## src/rtl/hist_ctrl.sv

```systemverilog
// Frame-level controller for a histogram engine: streams pixels row by row,
// then forwards 256 result bins and checks their total against the frame size.
module hist_ctrl (
    input  logic        clk,
    input  logic        rst,
    input  logic        frame_start,
    input  logic [9:0]  cfg_rows,
    input  logic [9:0]  cfg_cols,
    input  logic [7:0]  s_data,
    input  logic        s_valid,
    output logic        s_ready,
    output logic        h_start,
    output logic [7:0]  h_din,
    output logic        h_din_vld,
    input  logic        h_init_done,
    input  logic        h_cal_row_done,
    input  logic        h_dout_vld,
    input  logic [19:0] h_dout,
    output logic [7:0]  bin_idx,
    output logic [19:0] bin_cnt,
    output logic        bin_vld,
    output logic        hist_done,
    output logic        busy,
    output logic        cfg_err,
    output logic        sum_err
);

    localparam int unsigned DIM_W = 10;
    localparam int unsigned PIX_W = 8;
    localparam int unsigned CNT_W = 20;
    localparam int unsigned ACC_W = 21;
    localparam int unsigned BIN_W = 8;

    typedef enum logic [2:0] {
        IDLE     = 3'd0,
        INIT     = 3'd1,
        ROW      = 3'd2,
        ROW_WAIT = 3'd3,
        READ     = 3'd4,
        DONE     = 3'd5
    } state_t;

    state_t             state;
    state_t             state_next;
    logic [DIM_W-1:0]   cfg_rows_q;
    logic [DIM_W-1:0]   cfg_cols_q;
    logic [DIM_W-1:0]   col_cnt;
    logic [DIM_W-1:0]   row_cnt;
    logic [BIN_W-1:0]   bin_ctr;
    logic [ACC_W-1:0]   acc;
    logic               init_d;

    logic               accept_c;
    logic               reject_c;
    logic               xfer_c;
    logic               col_last_c;
    logic               row_done_c;
    logic               beat_c;
    logic               last_bin_c;
    logic [ACC_W-1:0]   acc_sum_c;
    logic [CNT_W-1:0]   product_c;

    assign col_last_c = (col_cnt == DIM_W'(cfg_cols_q - DIM_W'(1)));
    assign acc_sum_c  = acc + ACC_W'(h_dout);
    assign product_c  = CNT_W'(cfg_rows_q) * CNT_W'(cfg_cols_q);

    // State register
    always_ff @(posedge clk) begin
        if (rst) begin
            state <= IDLE;
        end else begin
            state <= state_next;
        end
    end

    // Next-state and per-cycle strobes
    always_comb begin
        state_next = state;
        accept_c   = 1'b0;
        reject_c   = 1'b0;
        xfer_c     = 1'b0;
        row_done_c = 1'b0;
        beat_c     = 1'b0;
        last_bin_c = 1'b0;
        case (state)
            IDLE: begin
                if (frame_start) begin
                    if ((cfg_rows != '0) && (cfg_cols != '0)) begin
                        accept_c   = 1'b1;
                        state_next = INIT;
                    end else begin
                        reject_c = 1'b1;
                    end
                end
            end
            INIT: begin
                if (init_d && !h_init_done) begin
                    state_next = ROW;
                end
            end
            ROW: begin
                if (s_valid) begin
                    xfer_c = 1'b1;
                    if (col_last_c) begin
                        state_next = ROW_WAIT;
                    end
                end
            end
            ROW_WAIT: begin
                if (h_cal_row_done) begin
                    row_done_c = 1'b1;
                    state_next = (DIM_W'(row_cnt + DIM_W'(1)) == cfg_rows_q) ? READ : ROW;
                end
            end
            READ: begin
                if (h_dout_vld) begin
                    beat_c = 1'b1;
                    if (bin_ctr == BIN_W'(255)) begin
                        last_bin_c = 1'b1;
                        state_next = DONE;
                    end
                end
            end
            DONE: begin
                state_next = IDLE;
            end
            default: begin
                state_next = IDLE;
            end
        endcase
    end

    // Datapath, counters and registered outputs; s_ready/busy track the state being entered
    always_ff @(posedge clk) begin
        if (rst) begin
            cfg_rows_q <= '0;
            cfg_cols_q <= '0;
            col_cnt    <= '0;
            row_cnt    <= '0;
            bin_ctr    <= '0;
            acc        <= '0;
            init_d     <= 1'b0;
            s_ready    <= 1'b0;
            h_start    <= 1'b0;
            h_din      <= '0;
            h_din_vld  <= 1'b0;
            bin_idx    <= '0;
            bin_cnt    <= '0;
            bin_vld    <= 1'b0;
            hist_done  <= 1'b0;
            busy       <= 1'b0;
            cfg_err    <= 1'b0;
            sum_err    <= 1'b0;
        end else begin
            init_d    <= h_init_done;
            h_start   <= accept_c;
            cfg_err   <= reject_c;
            s_ready   <= (state_next == ROW);
            busy      <= (state_next != IDLE);
            h_din_vld <= xfer_c;
            bin_vld   <= beat_c;
            hist_done <= last_bin_c;

            if (accept_c) begin
                cfg_rows_q <= cfg_rows;
                cfg_cols_q <= cfg_cols;
                col_cnt    <= '0;
                row_cnt    <= '0;
                bin_ctr    <= '0;
                acc        <= '0;
                sum_err    <= 1'b0;
            end

            if (xfer_c) begin
                h_din   <= PIX_W'(s_data);
                col_cnt <= col_last_c ? '0 : DIM_W'(col_cnt + DIM_W'(1));
            end

            if (row_done_c) begin
                row_cnt <= DIM_W'(row_cnt + DIM_W'(1));
            end

            if (beat_c) begin
                bin_idx <= bin_ctr;
                bin_cnt <= h_dout;
                bin_ctr <= BIN_W'(bin_ctr + BIN_W'(1));
                acc     <= acc_sum_c;
            end

            // Total of all bins must equal pixels per frame
            if (last_bin_c) begin
                sum_err <= (acc_sum_c != ACC_W'(product_c));
            end
        end
    end

endmodule

```

## config.mk

```make
export PLATFORM = ihp-sg13g2
export DESIGN_NAME = hist_ctrl
export DESIGN_NICKNAME = d
export VERILOG_FILES = /design/src/rtl/hist_ctrl.sv
export SDC_FILE = /design/constraint.sdc
export NUM_CORES = 1
export LEC_CHECK = 0
export ABC_AREA = 1
export BUFFER_PORTS_ARGS = -buffer_cell sg13g2_buf_2
export CAP_MARGIN = 20
export CORE_ASPECT_RATIO = 0.75
export CORE_MARGIN = 30
export CORE_UTILIZATION = 35
export CTS_BUF_LIST = sg13g2_buf_2
export CTS_CLUSTER_SIZE = 5
export DETAILED_ROUTE_END_ITERATION = 16
export PLACE_DENSITY_LB_ADDON = 0.08
export SLEW_MARGIN = 15
export SYNTH_ARGS = -nofsm -noshare
export SYNTH_HDL_FRONTEND = slang
export SYNTH_SLANG_ARGS = --single-unit
```

## constraint.sdc

```tcl
create_clock -name clk -period 3.28 [get_ports clk]
set_clock_uncertainty 0.2 [all_clocks]
set_input_delay 0.984 -clock clk [delete_from_list [all_inputs] [get_ports clk]]
set_output_delay 0.984 -clock clk [all_outputs]
set_load 0.01 [all_outputs]
```

==> run_results.csv, run 1 <==
group,metric,value,unit
layout,drive_gt1_share,14.0,%
timing,drv_slew,0,
die,coreArea,53800,µm²
routing,firstDrtPassIters,4,
logic_synthesis,avgSynthCellArea,11.8,µm²
routing,dr_total_vias,10000,
logic_synthesis,yosys.cell_count.top_type,"nand2_1",
die,row_count,53,
die,io_pins,99,
layout,areaGrowthSynthToFinish,16.4,%
die,taps,0,
die,die_area,86000,µm²
clock_network,cts_buffers,49,
setup_path,endpoint_kind,"flip-flop",
logic_synthesis,ys.flop_type,"dfrbpq_1",
placement,numPortBuffers,98,
clock_network,cts_num_sinks,117,
die,start_util,35.3,%
setup_path,crit_fanout,2,
outcome,status,"complete, but fails checks",
timing,worst_pin_slew,0.317,ns
global_route,grt-ovfl-total,0,
clock_network,clk_pin_slew,0.05,ns
setup_path,cp_data_arrival_time,3.40,ns
timing,fin_crit,3.28,ns
logic_synthesis,synth_area_leaders,"dfrbpq_1, nand2_1, xnor2_1",
timing,drv_fanout,1,
routing,wl_per_cell,20.2,µm
power_and_ir_drop,pwr_density_cell,155,nW/µm²
logic_synthesis,synth_seq_cells,117,
die,die_h,262,µm
routing,wl_metal2,20500,µm
setup_path,critPathLaunchType,"primary input",
setup_path,crit_top_cell,"buf_1",
power_and_ir_drop,total_power,3.43,mW
logic_synthesis,synthCells,1605,
layout,antenna_cells,0,
global_route,grt_pass1_vias,10600,
global_route,grt_pass1_wl,63900,µm
logic_synthesis,ys_warn_count,1,
power_and_ir_drop,peakVddDrop,3.77,mV
job,max_cap_viol_count,0,
outcome,violations,"fanout limit",
routing,first_iter_violations,301,
layout,layout.nets,2047,
placement,gp_congestion,0.501,
setup_path,criticalPathCategory,"primary input to flip-flop",
timing,setup_violations,0,
clock_network,cts_tree,"built",
setup_path,required,3.40,ns
routing,drc,0,
logic_synthesis,synth_top_area_share,30.2,%
global_route,track_usage,6.23,%
timing,fin_crit_sh,99.9,%
global_route,grt_antenna_before_repair,1,
logic_synthesis,synth_area,19000,µm²
timing,whs,0.0888,ns
clock_network,cts_root_buffer,"buf_2",
routing,route.metal3.wl,19600,µm
placement,dpl.hpwl,33800,µm
setup_path,max_stage_delay,0.15,ns
routing,metal4_length,259,µm
clock_network,insertion_delay,0.44,ns
timing,rsz0062_at_grt,"yes",
power_and_ir_drop,p_leak,2020,nW
clock_network,clk_path_buf_depth,3,
timing,max_freq,305,MHz
routing,drt_wl_total,40400,µm
timing,max_slew_margin,87.3,%
layout,final_core_util,41.1,%
logic_synthesis,seq_area_frac_synth,30.2,%
logic_synthesis,synth_cell_type_count,33,
global_route,grt_max_degree,17,
die,die_w,329,µm
worst_hold_path,hold_class,"flip-flop to flip-flop",
routing,via_per_inst,5.02,
timing,finalHoldViolCount,0,
setup_path,crit_slowest_cell,"nand3_1",
logic_synthesis,yosys.area.top_type,"dfrbpq_1",
clock_network,htree_levels,5,
logic_synthesis,synthTopCellsByCount,"nand2_1, inv_1, a21oi_1, xnor2_1, dfrbpq_1",
routing,ant_nets,0,
power breakdown:
part	internal [mW]	switching [mW]	total (mW)
clock network	0.303	0.400	0.705
registers	1.96	0.0332	1.99
logic	0.301	0.430	0.731
total	2.56	0.864	3.43
repair_timing:
action	4_1_cts	5_1_grt
endpoints found under the setup margin	1	2
setup buffers	0	23
gates cloned	0	0
resized for setup	4	39
hold buffers	0	0
pin swaps	0	25
path summary, 6_finish.rpt:
check             slack, ns          to          start  cells after the start
hold reg to reg        0.09  bin_idx[4]     bin_idx[4]                      2
setup / recovery      0.002     sum_err      h_dout[1]                     29
setup reg to reg       0.13     sum_err  cfg_cols_q[2]                     30
hold / removal         0.09  bin_idx[4]     bin_idx[4]                      2
metal layers:
| metal | share of wire, % | global-route usage [%] | vias to the layer above |
|---|---|---|---|
| Metal2 | 51 | 13.5 | 4246 |
| Metal5 | 0 | 0 | - |
| Metal4 | 0.64 | 0 | 0 |
| Metal3 | 49 | 11.6 | 46 |
| Metal1 | - | - | 5751 |
state kept, by name, summed over array words and instances (netlist names), 3 cells and up:
register / count
acc: 21
bin_cnt: 20
bin_ctr: 8
bin_idx: 8
cfg_cols_q: 10
cfg_rows_q: 10
col_cnt: 10
h_din: 8
row_cnt: 10
state: 3
logic make-up (layout without fill, tap and decap cells):
family	Yosys count	after routing	share of synthesized area, %
AOI/OAI and AO/OA	261	261	12.9
xor gates and xnor gates	186	186	14.2
buffers and inverters	287	567	10.1
DFF	117	117	30.2
other	1	117	0.0383
and+or+nand+nor	753	753	32.5
layout by cell type (no fill, tap or decap):
cell | Yosys | final
xnor2_1 | 123 | 123
nand3b_1 | 8 | 8
nor2b_1 | 24 | 24
nor4_1 | 8 | 7
buf_8 | 14 | 2
nand2_1 | 372 | 353
nand2b_1 | 45 | 45
buf_16 | 0 | 1
buf_4 | 3 | 2
or4_1 | 1 | 1
inv_1 | 227 | 238
nor2_1 | 111 | 109
nor4_2 | 0 | 1
and2_1 | 14 | 14
inv_2 | 6 | 6
xor2_1 | 63 | 63
a21oi_2 | 7 | 10
and3_1 | 1 | 1
a221oi_1 | 3 | 3
o21ai_1 | 91 | 91
dfrbpq_2 | 0 | 14
a22oi_1 | 9 | 9
or2_1 | 1 | 1
nor2_2 | 4 | 6
nand2_2 | 53 | 72
tiehi | 1 | 117
nand2b_2 | 6 | 6
dfrbpq_1 | 117 | 103
nand4_1 | 7 | 7
buf_1 | 35 | 159
nand3_1 | 88 | 88
nor2b_2 | 1 | 1
a21o_1 | 3 | 3
nor3_1 | 9 | 8
buf_2 | 2 | 159
nor3_2 | 0 | 1
a21oi_1 | 148 | 145
through the flow:
| stage | setup WS (ns) | cell area, µm² | TNS, ns | std cells |
|---|---|---|---|---|
| floorplan | -0.0163 | 19800 | -0.0163 | 1721 |
| detailed placement | -0.457 | 21200 | -1.02 | 1918 |
| global placement | -0.398 | 21200 | -0.725 | 1918 |
| global route | -0.180 | 22100 | -0.180 | 2001 |
| CTS | 0.00332 | 21800 | 0 | 1978 |
| finish | 0.00221 | 22100 | 0 | 2001 |
layout make-up:
class,instances,area [µm²]
clock buffer,49,445
clock inverter,11,59.9
fill,3631,31700
inverter,233,1280
multi-input combinational,1200,11400
sequential,117,5760
tie,117,849
timing repair buffer,274,2270
critical path: cells and delay by family:
family	cells	cell delay (ns)
AND/OR/NAND/NOR	15	1.31
buffers and inverters	9	0.58
AO/OA/AOI/OAI	3	0.31
XOR/XNOR	2	0.22
Note: power is estimated with default switching activity, not from simulation.
==> run 2: changes to the inputs <==
--- a/config.mk
+++ b/config.mk
@@ -5,9 +5,8 @@
 export SDC_FILE = /design/constraint.sdc
 export NUM_CORES = 1
 export LEC_CHECK = 0
-export ABC_AREA = 1
 export BUFFER_PORTS_ARGS = -buffer_cell sg13g2_buf_2
-export CAP_MARGIN = 20
+export CAP_MARGIN = 40
 export CORE_ASPECT_RATIO = 0.75
 export CORE_MARGIN = 30
 export CORE_UTILIZATION = 35
==> run 2 against run 1 <==
The run ends with fanout limit, setup timing unresolved; wire length up 34%; total power fell by 3.0%; die area is 16% higher; maximum frequency fell by 0.23%; synthesized area grew 21%; synthesized cell count up 15%; critical path type is now flip-flop to flip-flop; largest cell class unchanged.
==> run_results.csv, run 2 <==
group,metric,value,unit
job,max_cap_viol_count,0,
die,io_pins,99,
die,die_w,355,µm
setup_path,crit_fanout,8,
clock_network,cts_tree,"built",
logic_synthesis,avgSynthCellArea,12.4,µm²
setup_path,required,3.43,ns
timing,rsz0062_at_grt,"yes",
worst_hold_path,hold_class,"flip-flop to flip-flop",
global_route,track_usage,6.99,%
clock_network,cts_num_sinks,117,
routing,drc,0,
power_and_ir_drop,peakVddDrop,2.53,mV
layout,final_area,27500,µm²
global_route,grt_antenna_before_repair,1,
routing,ant_nets,0,
logic_synthesis,yosys.area.top_type,"dfrbpq_1",
timing,fin_crit,3.29,ns
layout,final_cells,2428,
die,start_util,35.4,%
layout,top_regs,"acc x21, bin_cnt x20",
setup_path,cp_data_arrival_time,3.43,ns
placement,dpl.hpwl,44000,µm
placement,dp_cells,2274,
routing,firstDrtPassIters,5,
logic_synthesis,synth_top_area_share,25.1,%
routing,first_iter_violations,430,
clock_network,cts_root_buffer,"buf_2",
setup_path,endpoint_kind,"flip-flop",
die,die_h,281,µm
logic_synthesis,synthTopCellsByCount,"nand2_1, buf_1, xnor2_1, a21oi_1, o21ai_1",
logic_synthesis,synth_area,22900,µm²
setup_path,max_stage_delay,0.24,ns
timing,finalHoldViolCount,0,
die,taps,0,
logic_synthesis,yosys.cell_count.top_type,"nand2_1",
die,coreArea,64600,µm²
logic_synthesis,seq_area_frac_synth,25.1,%
layout,drive_gt1_share,12.2,%
global_route,grt-ovfl-total,0,
layout,largest_reg_flops,21,
global_route,grt_max_degree,17,
logic_synthesis,synthCells,1851,
global_route,grt_pass1_wl,84900,µm
clock_network,clk_pin_slew,0.06,ns
timing,setup_ws,-0.00544,ns
clock_network,clk_path_buf_depth,3,
timing,worst_pin_slew,0.457,ns
setup_path,crit_slowest_cell,"dfrbpq_2",
layout,most-common-layout-cells,"buf_1, nand2_1, buf_2",
layout,areaGrowthSynthToFinish,20.3,%
logic_synthesis,ys_warn_count,1,
routing,via_per_inst,5.49,
die,row_count,58,
logic_synthesis,synth_cell_type_count,37,
placement,numPortBuffers,98,
timing,setup_violations,1,
timing,max_slew_margin,81.8,%
layout,regMostFlops,"acc",
global_route,grt_pass1_vias,13600,
timing,max_freq,304,MHz
placement,place_ws,-0.430,ns
placement,gp_congestion,0.499,
clock_network,htree_levels,5,
clock_network,cts_hold_buffers,0,
routing,drt_wl_total,53900,µm
logic_synthesis,synth_area_leaders,"dfrbpq_1, xnor2_1, nand2_1",
logic_synthesis,ys.flop_type,"dfrbpq_1",
placement,dpl_cell_area,26000,µm²
power_and_ir_drop,pwr_density_cell,121,nW/µm²
timing,setup_tns,-0.00544,ns
timing,drv_slew,0,
clock_network,cts_buffers,49,
outcome,status,"complete, but fails checks",
timing,fin_crit_sh,100,%
timing,whs,0.102,ns
outcome,violations,"fanout limit, setup timing",
die,die_area,99900,µm²
clock_network,insertion_delay,0.47,ns
logic_synthesis,synth_seq_cells,117,
setup_path,critPathLaunchType,"flip-flop",
layout,antenna_cells,0,
layout,final_common_cell,"buf_1",
layout,layout.nets,2474,
power_and_ir_drop,p_leak,2390,nW
setup_path,criticalPathCategory,"flip-flop to flip-flop",
routing,dr_total_vias,13300,
timing,drv_fanout,1,
routing,wl_per_cell,22.2,µm
==> run 2: cell types whose count changed in the layout (fill, tap and decap cells not counted), sizes merged, moves of 24 or more <==
cell / previous run / this run
mux2: 0 / 24
or2: 1 / 35
nand2: 425 / 304
a21o: 3 / 46
o21ai: 91 / 141
a22oi: 9 / 52
nand3: 88 / 57
and2: 14 / 47
buf: 323 / 688
xnor2: 123 / 163
nand4: 7 / 47
inv: 244 / 55
nor3: 9 / 35
==> run 2: worst max-delay path, delay by kind of cell, from the launching register on <==
family / cells / cell delay [ns]
AO/OA/AOI/OAI: 11 / 1.21
buffers and inverters: 8 / 0.80
AND/OR/NAND/NOR: 7 / 0.73
flip-flops: 1 / 0.24
==> run 2: power by group <==
| part | total, mW | switching (mW) | internal [mW] |
|---|---|---|---|
| sequential | 1.97 | 0.0213 | 1.95 |
| combinational | 0.638 | 0.347 | 0.291 |
| clock | 0.721 | 0.415 | 0.304 |
| total | 3.33 | 0.784 | 2.54 |
==> run 2: cells by family (layout without fill, tap and decap cells) <==
family	after synthesis	count (layout)	share of synthesized area (%)
other	1	117	0.0317
AO/OA/AOI/OAI	422	422	18.5
buffers and inverters	282	743	11.3
flip-flops	117	117	25.1
XOR/XNOR	214	214	13.6
AND/OR/NAND/NOR	791	791	29.6
multiplexers	24	24	1.90
==> run 2: per-layer routing <==
layer | vias to the layer above | GRT usage, % | wire, µm
Metal1 | 7298 | - | -
Metal2 | 5879 | 15.6 | 27500
Metal3 | 153 | 12.6 | 25800
Metal4 | 2 | 0.0167 | 686
Metal5 | - | 0 | 14
==> run 2: final cells by class <==
cell class              count  area (µm²)
fillers                  4322       37100
flip-flops and latches    117        5760
repair buffers            639        5480
inverters                  44         241
tie cells                 117         849
clock buffers              49         445
multi-input cells        1451       14700
clock inverters            11        59.9
==> run 2: timing repair <==
action                     in CTS  in global routing
setup endpoints to repair       1                  1
pin swaps                      74                 54
setup buffers                  74                 21
resized for setup              58                 18
==> run 2: per-stage QoR <==
stage | utilization, % | power (mW)
3_5_place_dp | 40.2 | 2.59
3_3_place_gp | 40.2 | 2.58
4_1_cts | 42.2 | 3.35
6_report | 42.6 | 3.33
2_1_floorplan | - | 2.42
5_1_grt | 42.6 | 3.50
==> run 2: path summary, 6_finish.rpt <==
check	from	endpoint	slack (ns)	cells after the start
setup / recovery	cfg_rows_q[2]	sum_err	-0.005	26
hold / removal	bin_cnt[18]	bin_cnt[18]	0.10	2
setup reg to reg	cfg_rows_q[2]	sum_err	-0.005	26
hold reg to reg	bin_cnt[18]	bin_cnt[18]	0.10	2
==> run 3: changes to the inputs <==
==> constraint.sdc (replaced) <==
create_clock -name clk -period 3.7 [get_ports clk]
set_clock_uncertainty 0.2 [all_clocks]
set_input_delay 1.11 -clock clk [delete_from_list [all_inputs] [get_ports clk]]
set_output_delay 1.11 -clock clk [all_outputs]
set_load 0.01 [all_outputs]
==> run 3 against run 2 <==
The run ends with fanout limit unresolved; largest cell class unchanged; largest power group unchanged; global-route usage fell by 0.24 points; sequential power fell by 11%; clock-buffer cell count stayed put; critical path type unchanged; critical endpoint unchanged; sequential cell count is the same; utilization shrank 4.0 points; combinational power decreased by 24%; clock power fell by 8.5%; wire length decreased by 2.3%; cell count is 11% lower; via count shrank 6.3%; maximum frequency decreased by 5.4%; critical path depth down 5.
==> run_results.csv, run 3 (synthesized netlist as in run 2, its figures left out) <==
group,metric,value,unit
power_and_ir_drop,peakVddDrop,2.39,mV
setup_path,path_cells,"buf_1 > nand2_1 > a21oi_1 > a221oi_1 > buf_2 > o21ai_1 > buf_2 > buf_1 > a22oi_1 > mux2_1 > a221oi_1 > nor2_1 > nor2_1 > nand4_1 > a221oi_1 > o21ai_1 > a21oi_2 > or2_1 > o21ai_1 > nor4_2 > o21ai_1",
worst_hold_path,hold_class,"flip-flop to flip-flop",
die,row_count,58,
setup_path,rr_worst_depth,21,
layout,top_regs,"acc x21, bin_cnt x20",
die,die_h,281,µm
routing,ant_nets,0,
routing,firstDrtPassIters,4,
global_route,grt_max_degree,17,
die,taps,0,
timing,max_freq,288,MHz
global_route,grt_pass1_wl,81400,µm
clock_network,cts_num_sinks,117,
global_route,grt_pass1_vias,12600,
routing,dr_total_vias,12500,
worst_hold_path,min_from,"bin_cnt[12]",
setup_path,max_stage_delay,0.32,ns
timing,max_slew_margin,80.7,%
placement,dpl.hpwl,42800,µm
layout,largest_reg_flops,21,
setup_path,endpoint_kind,"flip-flop",
routing,wl_per_cell,24.5,µm
clock_network,insertion_delay,0.47,ns
outcome,status,"complete, but fails checks",
die,start_util,35.4,%
die,io_pins,99,
placement,numPortBuffers,98,
setup_path,crit_fanout,8,
outcome,violations,"fanout limit",
setup_path,crit_top_cell,"o21ai_1",
routing,first_iter_violations,450,
setup_path,required,3.84,ns
setup_path,r2r-end,"sum_err",
layout,areaGrowthSynthToFinish,8.85,%
timing,drv_slew,0,
power_and_ir_drop,pwr_density_cell,116,nW/µm²
global_route,grt_antenna_before_repair,0,
clock_network,cts_root_buffer,"buf_2",
timing,finalHoldViolCount,0,
clock_network,clk_pin_slew,0.06,ns
setup_path,critPathLaunchType,"flip-flop",
setup_path,crit_slowest_cell,"a221oi_1",
layout,most-common-layout-cells,"nand2_1, buf_1, buf_2",
worst_hold_path,whs_path_depth,2,
die,die_area,99900,µm²
clock_network,cts_buffers,49,
timing,worst_pin_slew,0.484,ns
layout,antenna_cells,0,
global_route,grt-ovfl-total,0,
layout,layout.nets,2198,
die,coreArea,64600,µm²
clock_network,clk_path_buf_depth,3,
job,max_cap_viol_count,0,
layout,regMostFlops,"acc",
die,die_w,355,µm
setup_path,cp_data_arrival_time,3.61,ns
clock_network,cts_tree,"built",
setup_path,rr_startpoint,"cfg_rows_q[0]",
timing,fin_crit_sh,93.9,%
setup_path,criticalPathCategory,"flip-flop to flip-flop",
timing,setup_violations,0,
routing,drc,0,
layout,final_common_cell,"nand2_1",
layout,n_fill_cell,4349,
power_and_ir_drop,p_leak,2540,nW
placement,gp_congestion,0.497,
global_route,track_usage,6.75,%
layout,final_core_util,38.5,%
setup_path,crit_path_start,"cfg_rows_q[0]",
layout,drive_gt1_share,10.4,%
routing,drt_wl_total,52700,µm
routing,via_per_inst,5.80,
clock_network,cts_hold_buffers,0,
timing,setup_tns,0,ns
clock_network,htree_levels,5,
timing,fin_crit,3.47,ns
setup_path,ff2ff_setup_slack,0.23,ns
worst_hold_path,hold_path_end,"bin_cnt[12]",
timing,drv_fanout,1,
==> run 3: worst max-delay path by stage <==
stage | to | slack, ns | cells after the start
finish | sum_err | 0.23 | 21
global route | sum_err | -0.01 | 22
CTS | sum_err | 0.05 | 17
detailed placement | sum_err | -0.21 | 21
global placement | sum_err | -0.08 | 21
floorplan | sum_err | 0.007 | 20
==> run 3: cell type report <==
cell class	instances	area [µm²]	share of cell area [%]
clock inverter	11	59.9	0.241
timing repair buffer	363	2970	11.9
multi-input combinational	1451	14600	58.6
tie	117	849	3.41
inverter	44	241	0.969
sequential	117	5750	23.1
clock buffer	49	445	1.79
==> run 3: where the power goes <==
part / internal (mW) / switching, mW
Combinational: 0.200 / 0.288
Sequential: 1.72 / 0.0229
Clock: 0.270 / 0.388
==> run 3: critical path: cells and delay by family, from the launching register on <==
family / cells / cell delay, ns
flip-flops: 1 / 0.26
multiplexers: 1 / 0.13
AO/OA/AOI/OAI: 10 / 1.29
AND/OR/NAND/NOR: 6 / 0.90
buffers and inverters: 4 / 0.58
==> run 3: per-layer routing <==
layer	vias up	wire, µm	GRT usage [%]
Metal1	6720	-	-
Metal2	5604	26300	15.0
Metal3	162	25700	12.2
Metal4	0	723	0
Metal5	-	0	0
==> run 3: repair_timing <==
action                     in CTS  in global routing
setup endpoints to repair       0                  1
resized for setup               0                 34
setup buffers                   0                 51
==> run 3: per-stage QoR <==
| stage | setup WS, ns | instance area (µm²) | power, mW | std cells | hold WS, ns |
|---|---|---|---|---|---|
| global route | -0.0111 | 24900 | 3.04 | 2152 | 0.121 |
| CTS | 0.0478 | 24400 | 2.90 | 2101 | 0.106 |
| floorplan | 0.00723 | 23700 | 2.14 | 1967 | 0.0909 |
| finish | 0.227 | 24900 | 2.89 | 2152 | 0.101 |
| global placement | -0.0841 | 23800 | 2.23 | 2041 | 0.0859 |
| detailed placement | -0.207 | 23800 | 2.23 | 2041 | 0.0908 |
